This design was run with a modified .lib file in place of the original IHP SG13G2 PDK's. Gate delays, capacitances and power were changed (see the excerpt below), so these are not the results of the original IHP SG13G2. The PDK's .lef, .gds and wire RC files are unchanged.

`src/rtl/minterm_scanner_pkg.sv`:
```
// rtl/minterm_scanner_pkg.sv - shared types and defaults for the minterm scanner
package minterm_pkg;

  localparam int N_IN_DEFAULT = 4;
  localparam int NVEC = 2 ** N_IN_DEFAULT;

  // Prefixed so the SETTLE state cannot collide with the SETTLE parameter.
  typedef enum logic [2:0] {
    ST_IDLE   = 3'd0,
    ST_SETTLE = 3'd1,
    ST_SAMPLE = 3'd2,
    ST_EMIT   = 3'd3,
    ST_DONE   = 3'd4
  } state_t;

endpackage

```
`src/rtl/minterm_scanner_emitter.sv`:
```
// rtl/minterm_scanner_emitter.sv - walks a completed mask and streams set minterm indices
module minterm_emitter
  import minterm_pkg::*;
#(
  parameter int N_IN = N_IN_DEFAULT
) (
  input  logic                 clk,
  input  logic                 rst,
  input  logic [2**N_IN-1:0]   mask,
  input  logic                 go,
  output logic [N_IN-1:0]      idx,
  output logic                 idx_valid,
  input  logic                 idx_ready,
  output logic                 last
);

  logic            active;
  logic [N_IN-1:0] ptr;
  logic            hit;
  logic            adv;
  logic            at_end;

  // A clear bit is skipped in one cycle; a set bit waits for the consumer.
  always_comb begin
    hit    = active & mask[ptr];
    adv    = active & (~mask[ptr] | idx_ready);
    at_end = (ptr == {N_IN{1'b1}});
  end

  assign idx       = ptr;
  assign idx_valid = hit;
  assign last      = adv & at_end;

  always_ff @(posedge clk or posedge rst) begin
    if (rst) begin
      active <= 1'b0;
      ptr    <= '0;
    end else if (go) begin
      active <= 1'b1;
      ptr    <= '0;
    end else if (adv) begin
      if (at_end) begin
        active <= 1'b0;
      end else begin
        ptr <= ptr + 1'b1;
      end
    end
  end

endmodule

```
`src/rtl/minterm_scanner.sv`:
```
// rtl/minterm_scanner.sv - sweeps all input vectors of a Boolean function and records its minterms
module minterm_scanner
  import minterm_pkg::*;
#(
  parameter int N_IN   = N_IN_DEFAULT,
  parameter int SETTLE = 1
) (
  input  logic                 clk,
  input  logic                 rst,
  input  logic                 start,
  output logic [N_IN-1:0]      drive,
  input  logic                 y_in,
  output logic                 busy,
  output logic [2**N_IN-1:0]   mask,
  output logic                 mask_valid,
  output logic [N_IN:0]        count,
  output logic [N_IN-1:0]      idx,
  output logic                 idx_valid,
  input  logic                 idx_ready,
  output logic                 done
);

  localparam logic [3:0] SETTLE_LOAD = (SETTLE > 0) ? 4'(SETTLE - 1) : 4'd0;
  // With no settle cycles each vector is sampled in the cycle it is driven.
  localparam state_t VEC_ENTRY = (SETTLE > 0) ? ST_SETTLE : ST_SAMPLE;

  state_t     state;
  logic [3:0] settle_cnt;
  logic       emit_go;
  logic       emit_last;

  assign emit_go = (state == ST_SAMPLE) && (drive == {N_IN{1'b1}});

  always_ff @(posedge clk or posedge rst) begin
    if (rst) begin
      state      <= ST_IDLE;
      settle_cnt <= '0;
      drive      <= '0;
      busy       <= 1'b0;
      mask       <= '0;
      mask_valid <= 1'b0;
      count      <= '0;
      done       <= 1'b0;
    end else begin
      case (state)
        ST_IDLE: begin
          done <= 1'b0;
          if (start) begin
            state      <= VEC_ENTRY;
            settle_cnt <= SETTLE_LOAD;
            drive      <= '0;
            busy       <= 1'b1;
            mask       <= '0;
            mask_valid <= 1'b0;
            count      <= '0;
          end
        end
        ST_SETTLE: begin
          if (settle_cnt == 4'd0) begin
            state <= ST_SAMPLE;
          end else begin
            settle_cnt <= settle_cnt - 4'd1;
          end
        end
        ST_SAMPLE: begin
          mask[drive] <= y_in;
          count       <= count + (N_IN+1)'(y_in);
          if (drive == {N_IN{1'b1}}) begin
            state      <= ST_EMIT;
            mask_valid <= 1'b1;
          end else begin
            drive      <= drive + 1'b1;
            state      <= VEC_ENTRY;
            settle_cnt <= SETTLE_LOAD;
          end
        end
        ST_EMIT: begin
          if (emit_last) begin
            state <= ST_DONE;
            done  <= 1'b1;
            busy  <= 1'b0;
          end
        end
        ST_DONE: begin
          done  <= 1'b0;
          state <= ST_IDLE;
        end
        default: begin
          state <= ST_IDLE;
        end
      endcase
    end
  end

  minterm_emitter #(
    .N_IN (N_IN)
  ) u_emitter (
    .clk       (clk),
    .rst       (rst),
    .mask      (mask),
    .go        (emit_go),
    .idx       (idx),
    .idx_valid (idx_valid),
    .idx_ready (idx_ready),
    .last      (emit_last)
  );

endmodule

```
`config.mk`:
```
export PLATFORM = ihp-sg13g2
export DESIGN_NAME = minterm_scanner
export DESIGN_NICKNAME = d
export VERILOG_FILES = /design/src/rtl/minterm_scanner_pkg.sv /design/src/rtl/minterm_scanner_emitter.sv /design/src/rtl/minterm_scanner.sv
export SDC_FILE = /design/constraint.sdc
export NUM_CORES = 1
export LEC_CHECK = 0
export BUFFER_PORTS_ARGS = -buffer_cell sg13g2_buf_2
export CORE_MARGIN = 24
export CORE_UTILIZATION = 30
export DETAILED_ROUTE_END_ITERATION = 7
export LIB_FILES = /design/modified/sg13g2_stdcell_typ_1p20V_25C.lib
export PLACE_DENSITY_LB_ADDON = 0.08
export SLEW_MARGIN = 30
export SYNTH_ARGS = -nofsm -noshare
export SYNTH_HDL_FRONTEND = slang
export SYNTH_SLANG_ARGS = --single-unit
export TNS_END_PERCENT = 30
```
`constraint.sdc`:
```
create_clock -name clk -period 1.7 [get_ports clk]
set_clock_uncertainty 0.1 [all_clocks]
set_input_delay 0.255 -clock clk [delete_from_list [all_inputs] [get_ports clk]]
set_output_delay 0.255 -clock clk [all_outputs]
set_load 0.005 [all_outputs]
```
`ihp-sg13g2_excerpts/config.mk`:
```
# From ihp-sg13g2/config.mk (excerpt)
# The design's config.mk overrides what is set with ?=.
export DONT_USE_CELLS += \
sg13g2_lgcp_1 \
sg13g2_sighold \
sg13g2_slgcp_1 \
sg13g2_dfrbp_2
export IO_PLACER_V ?= Metal2
export IO_PLACER_H ?= Metal3
export MIN_ROUTING_LAYER    ?= Metal2
export MAX_ROUTING_LAYER    ?= Metal5
```
`ihp-sg13g2_excerpts/tech.lef`:
```
# From ihp-sg13g2/lef/sg13g2_tech.lef (excerpt)
LAYER Metal2
  TYPE ROUTING ;
  DIRECTION VERTICAL ;
  PITCH 0.48 ;
  WIDTH 0.20 ;
END Metal2
LAYER Metal3
  TYPE ROUTING ;
  DIRECTION HORIZONTAL ;
  PITCH 0.42 ;
  WIDTH 0.20 ;
END Metal3
LAYER Metal4
  TYPE ROUTING ;
  DIRECTION VERTICAL ;
  PITCH 0.48 ;
  WIDTH 0.20 ;
END Metal4
LAYER Metal5
  TYPE ROUTING ;
  DIRECTION HORIZONTAL ;
  PITCH 0.42 ;
  WIDTH 0.20 ;
END Metal5
# From ihp-sg13g2/lef/sg13g2_stdcell.lef (excerpt)
SITE CoreSite
  CLASS CORE ;
  SIZE 0.48 BY 3.78 ;
END CoreSite
```
`ihp-sg13g2_excerpts/setRC.tcl`:
```
# From ihp-sg13g2/setRC.tcl (excerpt)
# Resistance in kohm and capacitance in pF, per um of wire. Final timing uses extracted values instead.
set_layer_rc -layer Metal2 -resistance 2.53519E-03 -capacitance 1.69121E-04
set_layer_rc -layer Metal3 -resistance 1.54329E-03 -capacitance 1.82832E-04
set_layer_rc -layer Metal4 -resistance 6.31424E-04 -capacitance 1.66454E-04
set_layer_rc -layer Metal5 -resistance 6.84051E-04 -capacitance 8.57431E-05
set_wire_rc -signal -resistance 2.07259E-03 -capacitance 1.73072E-04
set_wire_rc -clock -resistance 2.48603E-03 -capacitance 1.44812E-04
```
`ihp-sg13g2_excerpts/modified/cells.lib`:
```
/* modified .lib (not the original values) */
/* An excerpt, not the whole library; the values are the modified ones that the flow read. It holds,
   for a selection of cell families, the type with the most total area after synthesis of the first
   run. It also covers part of the worst setup path after synthesis of the first run. Delay tables
   are given for some arcs of that path, cut to the rows and columns near its slews and loads. Of an
   arc's conditions, only those that set its delay on the path are kept. Further tables are
   examples, with their first few index points only. Everything else is left out. */
/* /design/modified/sg13g2_stdcell_typ_1p20V_25C.lib (modified) */
library (sg13g2_stdcell_typ_1p20V_25C) {
  delay_model : table_lookup;
  capacitive_load_unit (1,pf);
  leakage_power_unit : "1pW";
  time_unit : "1ns";
  voltage_unit : "1V";
  nom_voltage : 1.2;
  power_lut_template (POWER_7x7ds1) {
    variable_1 : input_transition_time;
    variable_2 : total_output_net_capacitance;
  }
  lu_table_template (TIMING_DELAY_7x7ds1) {
    variable_1 : input_net_transition;
    variable_2 : total_output_net_capacitance;
  }
  power_lut_template (passive_POWER_7x1ds1) {
    variable_1 : input_transition_time;
  }
  cell (sg13g2_a21oi_1) {
    area : 9.072;
    cell_leakage_power : 164.847;
    pin (Y) {
      direction : "output";
      function : "!((A1*A2)+B1)";
      internal_power () {
        related_pin : "B1";
        rise_power (POWER_7x7ds1) {
          index_1 ("0.0186, 0.0966, 0.174");
          index_2 ("0.001, 0.0234");
          values ( \
            "0.00171973, 0.00206285", \
            "0.00167415, 0.00187201", \
            "0.00179224, 0.00181331" \
          );
        }
      }
    }
    pin (A1) {
      direction : "input";
      capacitance : 0.00310434;
    }
    pin (A2) {
      direction : "input";
      capacitance : 0.00314097;
    }
    pin (B1) {
      direction : "input";
      capacitance : 0.00296464;
    }
  }
  cell (sg13g2_a221oi_1) {
    area : 14.5152;
    pin (Y) {
      direction : "output";
      function : "!((A1*A2)+(B1*B2)+C1)";
      timing () {
        related_pin : "A1";
        timing_sense : negative_unate;
        timing_type : combinational;
        when : "(A2 * B1 * !B2 * !C1)";
        cell_rise (TIMING_DELAY_7x7ds1) {
          index_1 ("0.0186, 0.0966, 0.174");
          index_2 ("0.001, 0.0234");
          values ( \
            "0.122808, 0.353453", \
            "0.155408, 0.38847", \
            "0.178033, 0.414866" \
          );
        }
      }
    }
    pin (A1) {
      direction : "input";
      capacitance : 0.00305555;
    }
    pin (A2) {
      direction : "input";
      capacitance : 0.00309254;
    }
    pin (B1) {
      direction : "input";
      capacitance : 0.00301227;
    }
    pin (B2) {
      direction : "input";
      capacitance : 0.00311121;
    }
    pin (C1) {
      direction : "input";
      capacitance : 0.00294158;
    }
  }
  cell (sg13g2_and2_1) {
    area : 9.072;
    cell_leakage_power : 130.73;
    pin (X) {
      direction : "output";
      function : "(A*B)";
    }
    pin (A) {
      direction : "input";
      capacitance : 0.00246628;
    }
    pin (B) {
      direction : "input";
      capacitance : 0.00246004;
    }
  }
  cell (sg13g2_and3_1) {
    area : 12.7008;
    pin (X) {
      direction : "output";
      function : "(A*B*C)";
      timing () {
        related_pin : "C";
        timing_sense : positive_unate;
        timing_type : combinational;
        cell_fall (TIMING_DELAY_7x7ds1) {
          index_1 ("0.0186, 0.0966, 0.174");
          index_2 ("0.001, 0.0234");
          values ( \
            "0.0656686, 0.121418", \
            "0.102218, 0.15865", \
            "0.126988, 0.184726" \
          );
        }
      }
    }
    pin (A) {
      direction : "input";
      capacitance : 0.00245965;
    }
    pin (B) {
      direction : "input";
      capacitance : 0.00243898;
    }
    pin (C) {
      direction : "input";
      capacitance : 0.00244681;
    }
  }
  cell (sg13g2_buf_16) {
    area : 45.36;
    cell_leakage_power : 2036.52;
    pin (X) {
      direction : "output";
      function : "A";
      timing () {
        related_pin : "A";
        timing_sense : positive_unate;
        timing_type : combinational;
        cell_rise (TIMING_DELAY_7x7ds1) {
          index_1 ("0.0966, 0.174, 0.3294");
          index_2 ("0.001, 0.3744, 0.624");
          values ( \
            "0.0833129, 0.150211, 0.189342", \
            "0.105043, 0.173735, 0.212693", \
            "0.136643, 0.209124, 0.247769" \
          );
        }
      }
    }
    pin (A) {
      direction : "input";
      capacitance : 0.0155154;
    }
  }
  cell (sg13g2_dfrbpq_1) {
    area : 48.9888;
    cell_leakage_power : 694.302;
    pin (Q) {
      direction : "output";
      function : "IQ";
      timing () {
        related_pin : "CLK";
        timing_sense : non_unate;
        timing_type : rising_edge;
        cell_rise (TIMING_DELAY_7x7ds1) {
          index_1 ("0.0186, 0.0966, 0.174");
          index_2 ("0.0234, 0.039");
          values ( \
            "0.252574, 0.301954", \
            "0.29606, 0.345573", \
            "0.325185, 0.374685" \
          );
        }
      }
    }
    pin (CLK) {
      direction : "input";
      capacitance : 0.00254811;
      internal_power () {
        rise_power (passive_POWER_7x1ds1) {
          index_1 ("0.0186, 0.0966, 0.174");
          values ( \
            "0.00950025, 0.00916803, 0.00919073" \
          );
        }
      }
    }
    pin (D) {
      direction : "input";
      capacitance : 0.00130605;
    }
    pin (RESET_B) {
      direction : "input";
      capacitance : 0.00467973;
    }
    ff (IQ,IQN) {
      clear : "RESET_B'";
      clocked_on : "CLK";
      next_state : "D";
    }
  }
  cell (sg13g2_inv_1) {
    area : 5.4432;
    cell_leakage_power : 68.0435;
    pin (Y) {
      direction : "output";
      function : "!(A)";
      timing () {
        related_pin : "A";
        timing_sense : negative_unate;
        timing_type : combinational;
        cell_rise (TIMING_DELAY_7x7ds1) {
          index_1 ("0.0186, 0.0966, 0.174");
          index_2 ("0.001, 0.0234, 0.039");
          values ( \
            "0.0207703, 0.0857459, 0.129418", \
            "0.0402317, 0.128653, 0.174065", \
            "0.0499539, 0.16264, 0.213349" \
          );
        }
      }
    }
    pin (A) {
      direction : "input";
      capacitance : 0.00326889;
    }
  }
  cell (sg13g2_mux2_1) {
    area : 18.144;
    cell_leakage_power : 251.266;
    pin (X) {
      direction : "output";
      function : "(!S*A0)+(S*A1)";
      timing () {
        related_pin : "S";
        timing_sense : negative_unate;
        timing_type : combinational;
        when : "(A0 * !A1)";
        cell_fall (TIMING_DELAY_7x7ds1) {
          index_1 ("0.0186, 0.0966");
          index_2 ("0.001, 0.0234, 0.039");
          values ( \
            "0.12336, 0.182169, 0.214322", \
            "0.153073, 0.211817, 0.244079" \
          );
        }
      }
    }
    pin (A0) {
      direction : "input";
      capacitance : 0.00319763;
    }
    pin (A1) {
      direction : "input";
      capacitance : 0.0033173;
    }
    pin (S) {
      direction : "input";
      capacitance : 0.00580786;
    }
  }
  cell (sg13g2_nand2_1) {
    area : 7.2576;
    cell_leakage_power : 112.119;
    pin (Y) {
      direction : "output";
      function : "!(A*B)";
    }
    pin (A) {
      direction : "input";
      capacitance : 0.00337654;
    }
    pin (B) {
      direction : "input";
      capacitance : 0.0034844;
    }
  }
  cell (sg13g2_nand4_1) {
    area : 10.8864;
    pin (Y) {
      direction : "output";
      function : "!(A*B*C*D)";
      timing () {
        related_pin : "D";
        timing_sense : negative_unate;
        timing_type : combinational;
        cell_fall (TIMING_DELAY_7x7ds1) {
          index_1 ("0.0186, 0.0966");
          index_2 ("0.001, 0.0234");
          values ( \
            "0.115309, 0.362637", \
            "0.151224, 0.403079" \
          );
        }
      }
    }
    pin (A) {
      direction : "input";
      capacitance : 0.00335911;
    }
    pin (B) {
      direction : "input";
      capacitance : 0.0035221;
    }
    pin (C) {
      direction : "input";
      capacitance : 0.00354401;
    }
    pin (D) {
      direction : "input";
      capacitance : 0.00350923;
    }
  }
  cell (sg13g2_nor2_1) {
    area : 7.2576;
    cell_leakage_power : 130.19;
    pin (Y) {
      direction : "output";
      function : "!(A+B)";
      timing () {
        related_pin : "B";
        timing_sense : negative_unate;
        timing_type : combinational;
        cell_fall (TIMING_DELAY_7x7ds1) {
          index_1 ("0.0966, 0.174");
          index_2 ("0.001, 0.0234, 0.039");
          values ( \
            "0.049244, 0.13655, 0.179198", \
            "0.0621797, 0.175739, 0.225934" \
          );
        }
      }
    }
    pin (A) {
      direction : "input";
      capacitance : 0.00297987;
    }
    pin (B) {
      direction : "input";
      capacitance : 0.00286068;
    }
  }
  cell (sg13g2_o21ai_1) {
    area : 9.072;
    cell_leakage_power : 167.165;
    pin (Y) {
      direction : "output";
      function : "!((A1+A2)*B1)";
      timing () {
        related_pin : "A2";
        timing_sense : negative_unate;
        timing_type : combinational;
        cell_rise (TIMING_DELAY_7x7ds1) {
          index_1 ("0.0186, 0.0966");
          index_2 ("0.001, 0.0234");
          values ( \
            "0.0631625, 0.233673", \
            "0.0949292, 0.272151" \
          );
        }
      }
      internal_power () {
        related_pin : "B1";
        rise_power (POWER_7x7ds1) {
          index_1 ("0.0186, 0.0966, 0.174");
          index_2 ("0.001, 0.0234");
          values ( \
            "0.00201958, 0.00263202", \
            "0.00183669, 0.00235055", \
            "0.00201351, 0.00217805" \
          );
        }
      }
    }
    pin (A1) {
      direction : "input";
      capacitance : 0.00377614;
    }
    pin (A2) {
      direction : "input";
      capacitance : 0.00374147;
    }
    pin (B1) {
      direction : "input";
      capacitance : 0.00359479;
    }
  }
  cell (sg13g2_or2_1) {
    area : 9.072;
    cell_leakage_power : 134.427;
    pin (X) {
      direction : "output";
      function : "(A+B)";
      timing () {
        related_pin : "A";
        timing_sense : positive_unate;
        timing_type : combinational;
        cell_rise (TIMING_DELAY_7x7ds1) {
          index_1 ("0.0186, 0.0966");
          index_2 ("0.001, 0.0234, 0.039");
          values ( \
            "0.0698947, 0.151703, 0.20556", \
            "0.115978, 0.198435, 0.252357" \
          );
        }
      }
    }
    pin (A) {
      direction : "input";
      capacitance : 0.00306125;
    }
    pin (B) {
      direction : "input";
      capacitance : 0.00284843;
    }
  }
}
```
# results with the modified .lib
Cells and area after synthesis of the first run, for the excerpt's cell types
Cells by type: dfrbpq_1 (count 40, total area 1959.6 um2); o21ai_1 (count 58, total area 526.2 um2); a21oi_1 (count 23, total area 208.7 um2); inv_1 (count 26, total area 141.5 um2); nand2_1 (count 16, total area 116.1 um2); nor2_1 (count 16, total area 116.1 um2); buf_16 (count 2, total area 90.7 um2); mux2_1 (count 4, total area 72.6 um2); and2_1 (count 6, total area 54.4 um2); a221oi_1 (count 3, total area 43.5 um2); and3_1 (count 2, total area 25.4 um2); nand4_1 (count 1, total area 10.9 um2); or2_1 (count 1, total area 9.1 um2); types not in the excerpt (18) (count 64, total area 736.5 um2); all cells (count 262, total area 4111.3 um2).

Slew, load and delay along the worst setup path after synthesis of the first run
Ideal clock, no wire load.

Kind: reg-to-reg. Launch clock arrival: 0.0000 ns.

Arcs: dfrbpq_1 (pins CLK -> Q, transitions rise -> rise, input slew 0.0000 ns, fanout 4, output load 0.0325 pF, arc delay 0.2709 ns, output arrival 0.2709 ns); buf_16 (pins A -> X, transitions rise -> rise, input slew 0.1590 ns, fanout 10, output load 0.0459 pF, arc delay 0.1091 ns, output arrival 0.3800 ns); mux2_1 (pins S -> X, transitions rise -> fall, input slew 0.0283 ns, fanout 1, output load 0.0035 pF, arc delay 0.1337 ns, output arrival 0.5137 ns); o21ai_1 (pins A2 -> Y, transitions fall -> rise, input slew 0.0333 ns, fanout 2, output load 0.0085 pF, arc delay 0.1268 ns, output arrival 0.6405 ns); nor2_1 (pins B -> Y, transitions rise -> fall, input slew 0.1309 ns, fanout 1, output load 0.0031 pF, arc delay 0.0642 ns, output arrival 0.7047 ns); a221oi_1 (pins A1 -> Y, transitions fall -> rise, input slew 0.0432 ns, fanout 1, output load 0.0024 pF, arc delay 0.1478 ns, output arrival 0.8525 ns); buf_2 (pins A -> X, transitions rise -> rise, input slew 0.1163 ns, fanout 7, output load 0.0218 pF, arc delay 0.1177 ns, output arrival 0.9702 ns); nand4_1 (pins D -> Y, transitions rise -> fall, input slew 0.0520 ns, fanout 1, output load 0.0024 pF, arc delay 0.1462 ns, output arrival 1.1164 ns); and3_1 (pins C -> X, transitions fall -> fall, input slew 0.0989 ns, fanout 1, output load 0.0013 pF, arc delay 0.1038 ns, output arrival 1.2201 ns).

Arrival time: 1.2201 ns. Data required time: 1.4659 ns. Path slack: 0.2458 ns.

# results with the modified .lib
==> metrics.txt, run 1 <==
status complete, no violations; max-fanout violation count 0; average wire per standard cell 29.4 um; final hold violation count 0; Chip Width 165 um; total clock buffers created by CTS 9; Vias/cell 6.31; Required @ worst endpoint 1.34 ns; Well Taps 0; ys flop type dfrbpq_1; Clock Latency Late Sink 0.20 ns; die area 0.0272 mm2; crit start category flip-flop; clock slew seen by the registers of the worst setup and hold paths 0.04 ns; Crit path top cell by count o21ai_1; Post-synth top cells o21ai_1 (58), dfrbpq_1 (40), inv_1 (26), a21oi_1 (23); Worst-Margin Slew between 0.3 and 0.4 ns; cell taking the most area after synthesis dfrbpq_1; Syn Inst Count 262; Final setup viols 0; IO Pins 38; WL final 9580 um; synthesized area between 0.004 and 0.005 mm2; Final period util 91.4%; H-tree depth 3; critical path, cell by cell nand2b_2, o21ai_1, nor3_1, o21ai_1, inv_1, buf_2; Lkg Pwr 0.935 uW; Synth Register Bits 40; first-pass GRT wire length 15200 um; HPWL Detailed 7480 um; clk buf depth 2; max frequency roughly 640 MHz; Slew headroom 87.5%; Post-Syn Area per Cell 15.7 um2; Critical Path AT 1.20 ns; TritonRoute pass-1 iters 4; Yosys cell types 31; Initial Util 31.1%; power per standard cell area 680 mW/mm2; Worst Setup End Kind primary output; min Tclk post-route 1.55 ns; setup_tns 0 ns; CORE AREA 0.0132 mm2; peak per-stage delay on the critical path approximately 0.3 ns; P&R area growth vs syn 12.0%; final net count around 330; layout cell share with drive strength beyond 1 19.0%; Hold Buf Count CTS 0; CTS sink cnt 40; critical path class reg -> out; post-synthesis sequential area ratio 47.7%; Syn Nets roughly 270; CP Max Fanout 8; VDD IR max 0.00472 V; GPL Wtd Cong 0.483; gr usage total 5.13%; initial antenna violation count 0; DRC Markers 0; Hold Crit Class in -> reg; port bufs 37; placed cell areas 0.00446 mm2; clock root cell buf_4; top cell type's share of synthesized area around 48%; via count 2056; most numerous cell in the Yosys netlist o21ai_1; vias in the first global route around 2200; CTS tree built; largest net degree at the start of global routing 9; Yosys Warn Count 1; final slew viol count 0; Cell Rows 30; Diodes inserted 0; Chip Height 165 um; slowest CP cell dfrbpq_1; Finished Cell Area approximately 0.0046 mm2; RSZ-0062 raised after global routing no; max-cap viol count 0; Synth area leaders dfrbpq_1 (48%), o21ai_1 (13%), a21oi_1 (5.1%); GRT overflow 0; Initial DRC Count 99; Post-DRT Antenna Nets 0
## registers in the layout (all words and copies together) (netlist names)
signal / cells
busy: 1
mask: 16
drive: 4
done: 1
u_emitter.active: 1
state: 3
u_emitter.idx: 4
settle_cnt: 4
mask_valid: 1
count: 5
## cell usage in the layout, fill, tap and decap left out, types with 2 or more instances in the layout
cell      count
dfrbpq_1     39
buf_1        29
nor2b_1       5
buf_2        40
a221oi_1      3
mux2_2        3
mux2_1        4
nand3_1       7
o21ai_1      58
nand2b_2      2
nor2_1       16
nor2_2        2
a21oi_1      23
nor4_1        3
and2_1        6
nand2b_1      5
nor3_1        9
and3_1        2
nand2_1      16
buf_4        11
a21o_1        4
nand3b_1      2
a22oi_1       4
inv_1        26
## worst max-delay path, delay by kind of cell (launching register included)
family / cells / cell delay [ns]
compound gates: 2 / 0.19
simple gates: 2 / 0.41
buf+inv: 2 / 0.10
flops: 1 / 0.30
## power breakdown
part / switching [uW] / internal [uW] / total, uW
logic: 714 / 481 / 1190
clock network: 218 / 167 / 386
registers: 170 / 1380 / 1550
total: 1100 / 2030 / 3130
## path summary, 6_finish.rpt
| path | cells past startpoint | from | end | slack (ns) |
|---|---|---|---|---|
| max | 6 | u_emitter.idx[0] | idx_valid | 0.15 |
| min in group asynchronous | 3 | rst | mask_valid | 0.41 |
| min reg2reg | 2 | busy | busy | 0.23 |
| max reg2reg | 7 | u_emitter.idx[0] | u_emitter.idx[2] | 0.19 |
| max in group asynchronous | 4 | rst | state[1] | 0.87 |
| min | 3 | y_in | mask[15] | 0.20 |
## kinds of logic (layout without fill, tap and decap cells)
family,count (synthesis),count (layout),share of synthesized area [%]
buffers and inverters,42,106,9.44
DFF,40,40,47.7
muxes,8,8,4.15
AOI/OAI and AO/OA,92,92,21.2
and+or+nand+nor,80,80,17.5
## timing repair
action                                  CTS  global route
pin swaps                                 0             1
endpoints found under the setup margin    1             3
gates resized for setup                   1             2
gates cloned                              0             0
setup buffers                             0             1
## layout make-up
type	instances	area, um2
Timing Repair Buffer	71	602
Inverter	26	142
Fill cell	907	8620
Multi-Input combinational cell	180	1770
Sequential cell	40	1960
Clock buffer	9	131
## stage by stage
stage	hold WS (ns)	cells	power, uW	util [%]	setup slack (ns)
3_5_place_dp	0.221	316	2760	33.7	0.0956
6_report	0.205	326	3130	34.8	0.147
3_3_place_gp	0.217	316	2770	33.7	0.145
2_1_floorplan	0.202	262	2400	-	0.246
4_1_cts	0.198	325	3150	34.7	0.0731
5_1_grt	0.215	326	3380	34.8	0.00742
## per-layer routing
metal   vias up  GRT usage [%]  wire [um]
Metal1     1065              -          -
Metal5        -              0          0
Metal4        0              0         89
Metal3       18           8.41       4530
Metal2      973           12.6       4960
No activity file was read; power rests on OpenSTA's default activity.
==> inputs of run 2 (changes only) <==
--- a/config.mk
+++ b/config.mk
@@ -10,7 +10,6 @@
 export CORE_UTILIZATION = 30
 export DETAILED_ROUTE_END_ITERATION = 7
 export LIB_FILES = /design/modified/sg13g2_stdcell_typ_1p20V_25C.lib
-export PLACE_DENSITY_LB_ADDON = 0.08
 export SLEW_MARGIN = 30
 export SYNTH_ARGS = -nofsm -noshare
 export SYNTH_HDL_FRONTEND = slang
# results with the modified .lib
==> metrics.txt, run 2 (synthesis gave the netlist of run 1 again) <==
max reg flops 16 (unchanged); DRC Markers 0 (unchanged); Fill cells 865 (-4.6%); peak per-stage delay on the critical path 0.21 ns (-0.09 ns); critical path, cell by cell buf_1, mux2_1, o21ai_1, nor2_1, a221oi_1, buf_1, nand4_1, and3_1; GPL Wtd Cong 0.478 (-0.89%); Required @ worst endpoint 1.67 ns (+0.33 ns); largest net degree at the start of global routing 9 (unchanged); CTS sink cnt 40 (unchanged); Final setup viols 0 (unchanged); multi-input logic area 0.00176 mm2 (-0.31%); Chip Height 165 um (unchanged); most flop-heavy register mask; GRT overflow 0 (unchanged); min Tclk post-route 1.60 ns (+0.0422 ns); Crit path top cell by count buf_1; Vias/cell 6.31 (about the same); RSZ-0062 raised after global routing no; Critical Path Source u_emitter.idx[2]; total clock buffers created by CTS 9 (unchanged); CORE AREA 0.0132 mm2 (unchanged); Critical Path Sink u_emitter.idx[2]; setup_tns 0 ns (unchanged); CTS tree built; Largest regs mask x16, count x5; first-pass GRT wire length 14000 um (-7.9%); Chip Width 165 um (unchanged); final slew viol count 0 (unchanged); power per standard cell area 670 mW/mm2 (-1.5%); final net count 333 (unchanged); initial antenna violation count 0 (unchanged); max-fanout violation count 0 (unchanged); slowest CP cell dfrbpq_1; P&R area growth vs syn 11.6%; reg2reg end u_emitter.idx[2]; Worst-Margin Slew 0.262 ns (-0.0509 ns); port bufs 37 (unchanged); Final period util 93.8% (+2.5 points); status complete, no violations; average wire per standard cell 27.2 um (-7.3%); HPWL Detailed 7120 um (-4.8%); Worst Setup End Kind flip-flop; family with the most delay on the worst path simple AND/OR/NAND/NOR gates; Seq. cell area 0.00196 mm2 (unchanged); die area 0.0272 mm2 (unchanged); Cell Rows 30 (unchanged); Bufs and invs on worst path 2 (unchanged); layout cell share with drive strength beyond 1 18.7% (-0.31 points); clk buf depth 2 (unchanged); total power 3070 uW (-1.8%); critical path class reg -> reg; clock root cell buf_4; CP Max Fanout 7 (-1); via count 2058 (+0.097%); clock slew seen by the registers of the worst setup and hold paths 0.04 ns (about the same); max-cap viol count 0 (unchanged); Hold Crit Class in -> reg; IO Pins 38 (unchanged); most frequent cells in the layout o21ai_1 (58), buf_2 (42), dfrbpq_1 (39); Post-DRT Antenna Nets 0 (unchanged); Initial DRC Count 127 (+28%); R2R Setup Slk 0.10 ns (-0.09 ns); Register-to-Register Path Depth 8 (+1); Well Taps 0 (unchanged); commonest non-fill, non-tap cell in the layout o21ai_1; WL final 8880 um (-7.3%); Worst R2R Start u_emitter.idx[2]; crit start category flip-flop; Diodes inserted 0 (unchanged); Critical Path AT 1.56 ns (+0.36 ns); VDD IR max 0.00485 V (+2.7%); Slew headroom 89.5% (+2.0 points); H-tree depth 3 (unchanged); final hold violation count 0 (unchanged); CP Depth 8 (+2); gr usage total 4.67% (-0.46 points); TritonRoute pass-1 iters 4 (unchanged); Initial Util 31.1% (unchanged); vias in the first global route 2141 (-4.1%); Clock Latency Late Sink 0.19 ns (about the same); max frequency 627 MHz (-2.6%); Lkg Pwr 0.950 uW (+1.6%)
[run 2: changes by cell type in the layout (fill, tap and decap cells not counted)]
| cell | before | now |
|---|---|---|
| nand2b_2 | 2 | 1 |
| nand2b_1 | 5 | 6 |
| buf_4 | 11 | 9 |
| buf_2 | 40 | 42 |
[run 2: final cells by class]
| type | count | share of cell area, % |
|---|---|---|
| Inverter | 26 | 3.08 |
| Clock buffer | 9 | 2.85 |
| Timing Repair Buffer | 71 | 12.9 |
| Multi-Input combinational cell | 180 | 38.4 |
| Sequential cell | 40 | 42.7 |
[run 2: how the worst min path moves through the flow]
stage	startpoint	to	slack, ns	cells after the start
3_5_place_dp	done	done	0.23	2
5_1_grt	y_in	mask[15]	0.22	3
3_3_place_gp	busy	busy	0.22	2
4_1_cts	y_in	mask[15]	0.21	3
2_1_floorplan	settle_cnt[3]	settle_cnt[3]	0.20	2
6_report	y_in	mask[15]	0.22	3
[run 2: power by group]
| part | switching, uW | internal (uW) | total (uW) |
|---|---|---|---|
| clock | 190 | 167 | 358 |
| sequential | 179 | 1380 | 1560 |
| combinational | 688 | 467 | 1160 |
| total | 1060 | 2020 | 3070 |
[run 2: tightest hold or removal path: cells and delay by family]
family | cells | cell delay, ns
AO/OA/AOI/OAI | 1 | 0.10
buffers and inverters | 2 | 0.11
[run 2: stage by stage]
step	worst slack (ns)	instances	hold slack, ns	instance area (um2)	utilization [%]
after floorplan	0.246	262	0.202	4110	-
after global placement	0.158	315	0.217	4440	33.6
after detailed placement	0.117	315	0.225	4440	33.6
after CTS	0.00771	324	0.205	4570	34.6
after global routing	0.0126	326	0.218	4590	34.7
final	0.105	326	0.218	4590	34.7
[run 2: layer usage]
metal   vias up  GRT usage [%]  wire length [um]
Metal5        -              0                29
Metal4        3              0               265
Metal3       37           7.62              4100
Metal2      952           11.5              4480
Metal1     1066              -                 -
[run 2: timing repair]
item | in CTS | in global routing
endpoints found under the setup margin | 1 | 2
gates cloned | 0 | 0
setup buffers | 0 | 2
pin swaps | 1 | 1
hold buffers | 0 | 0
resized for setup | 0 | 2
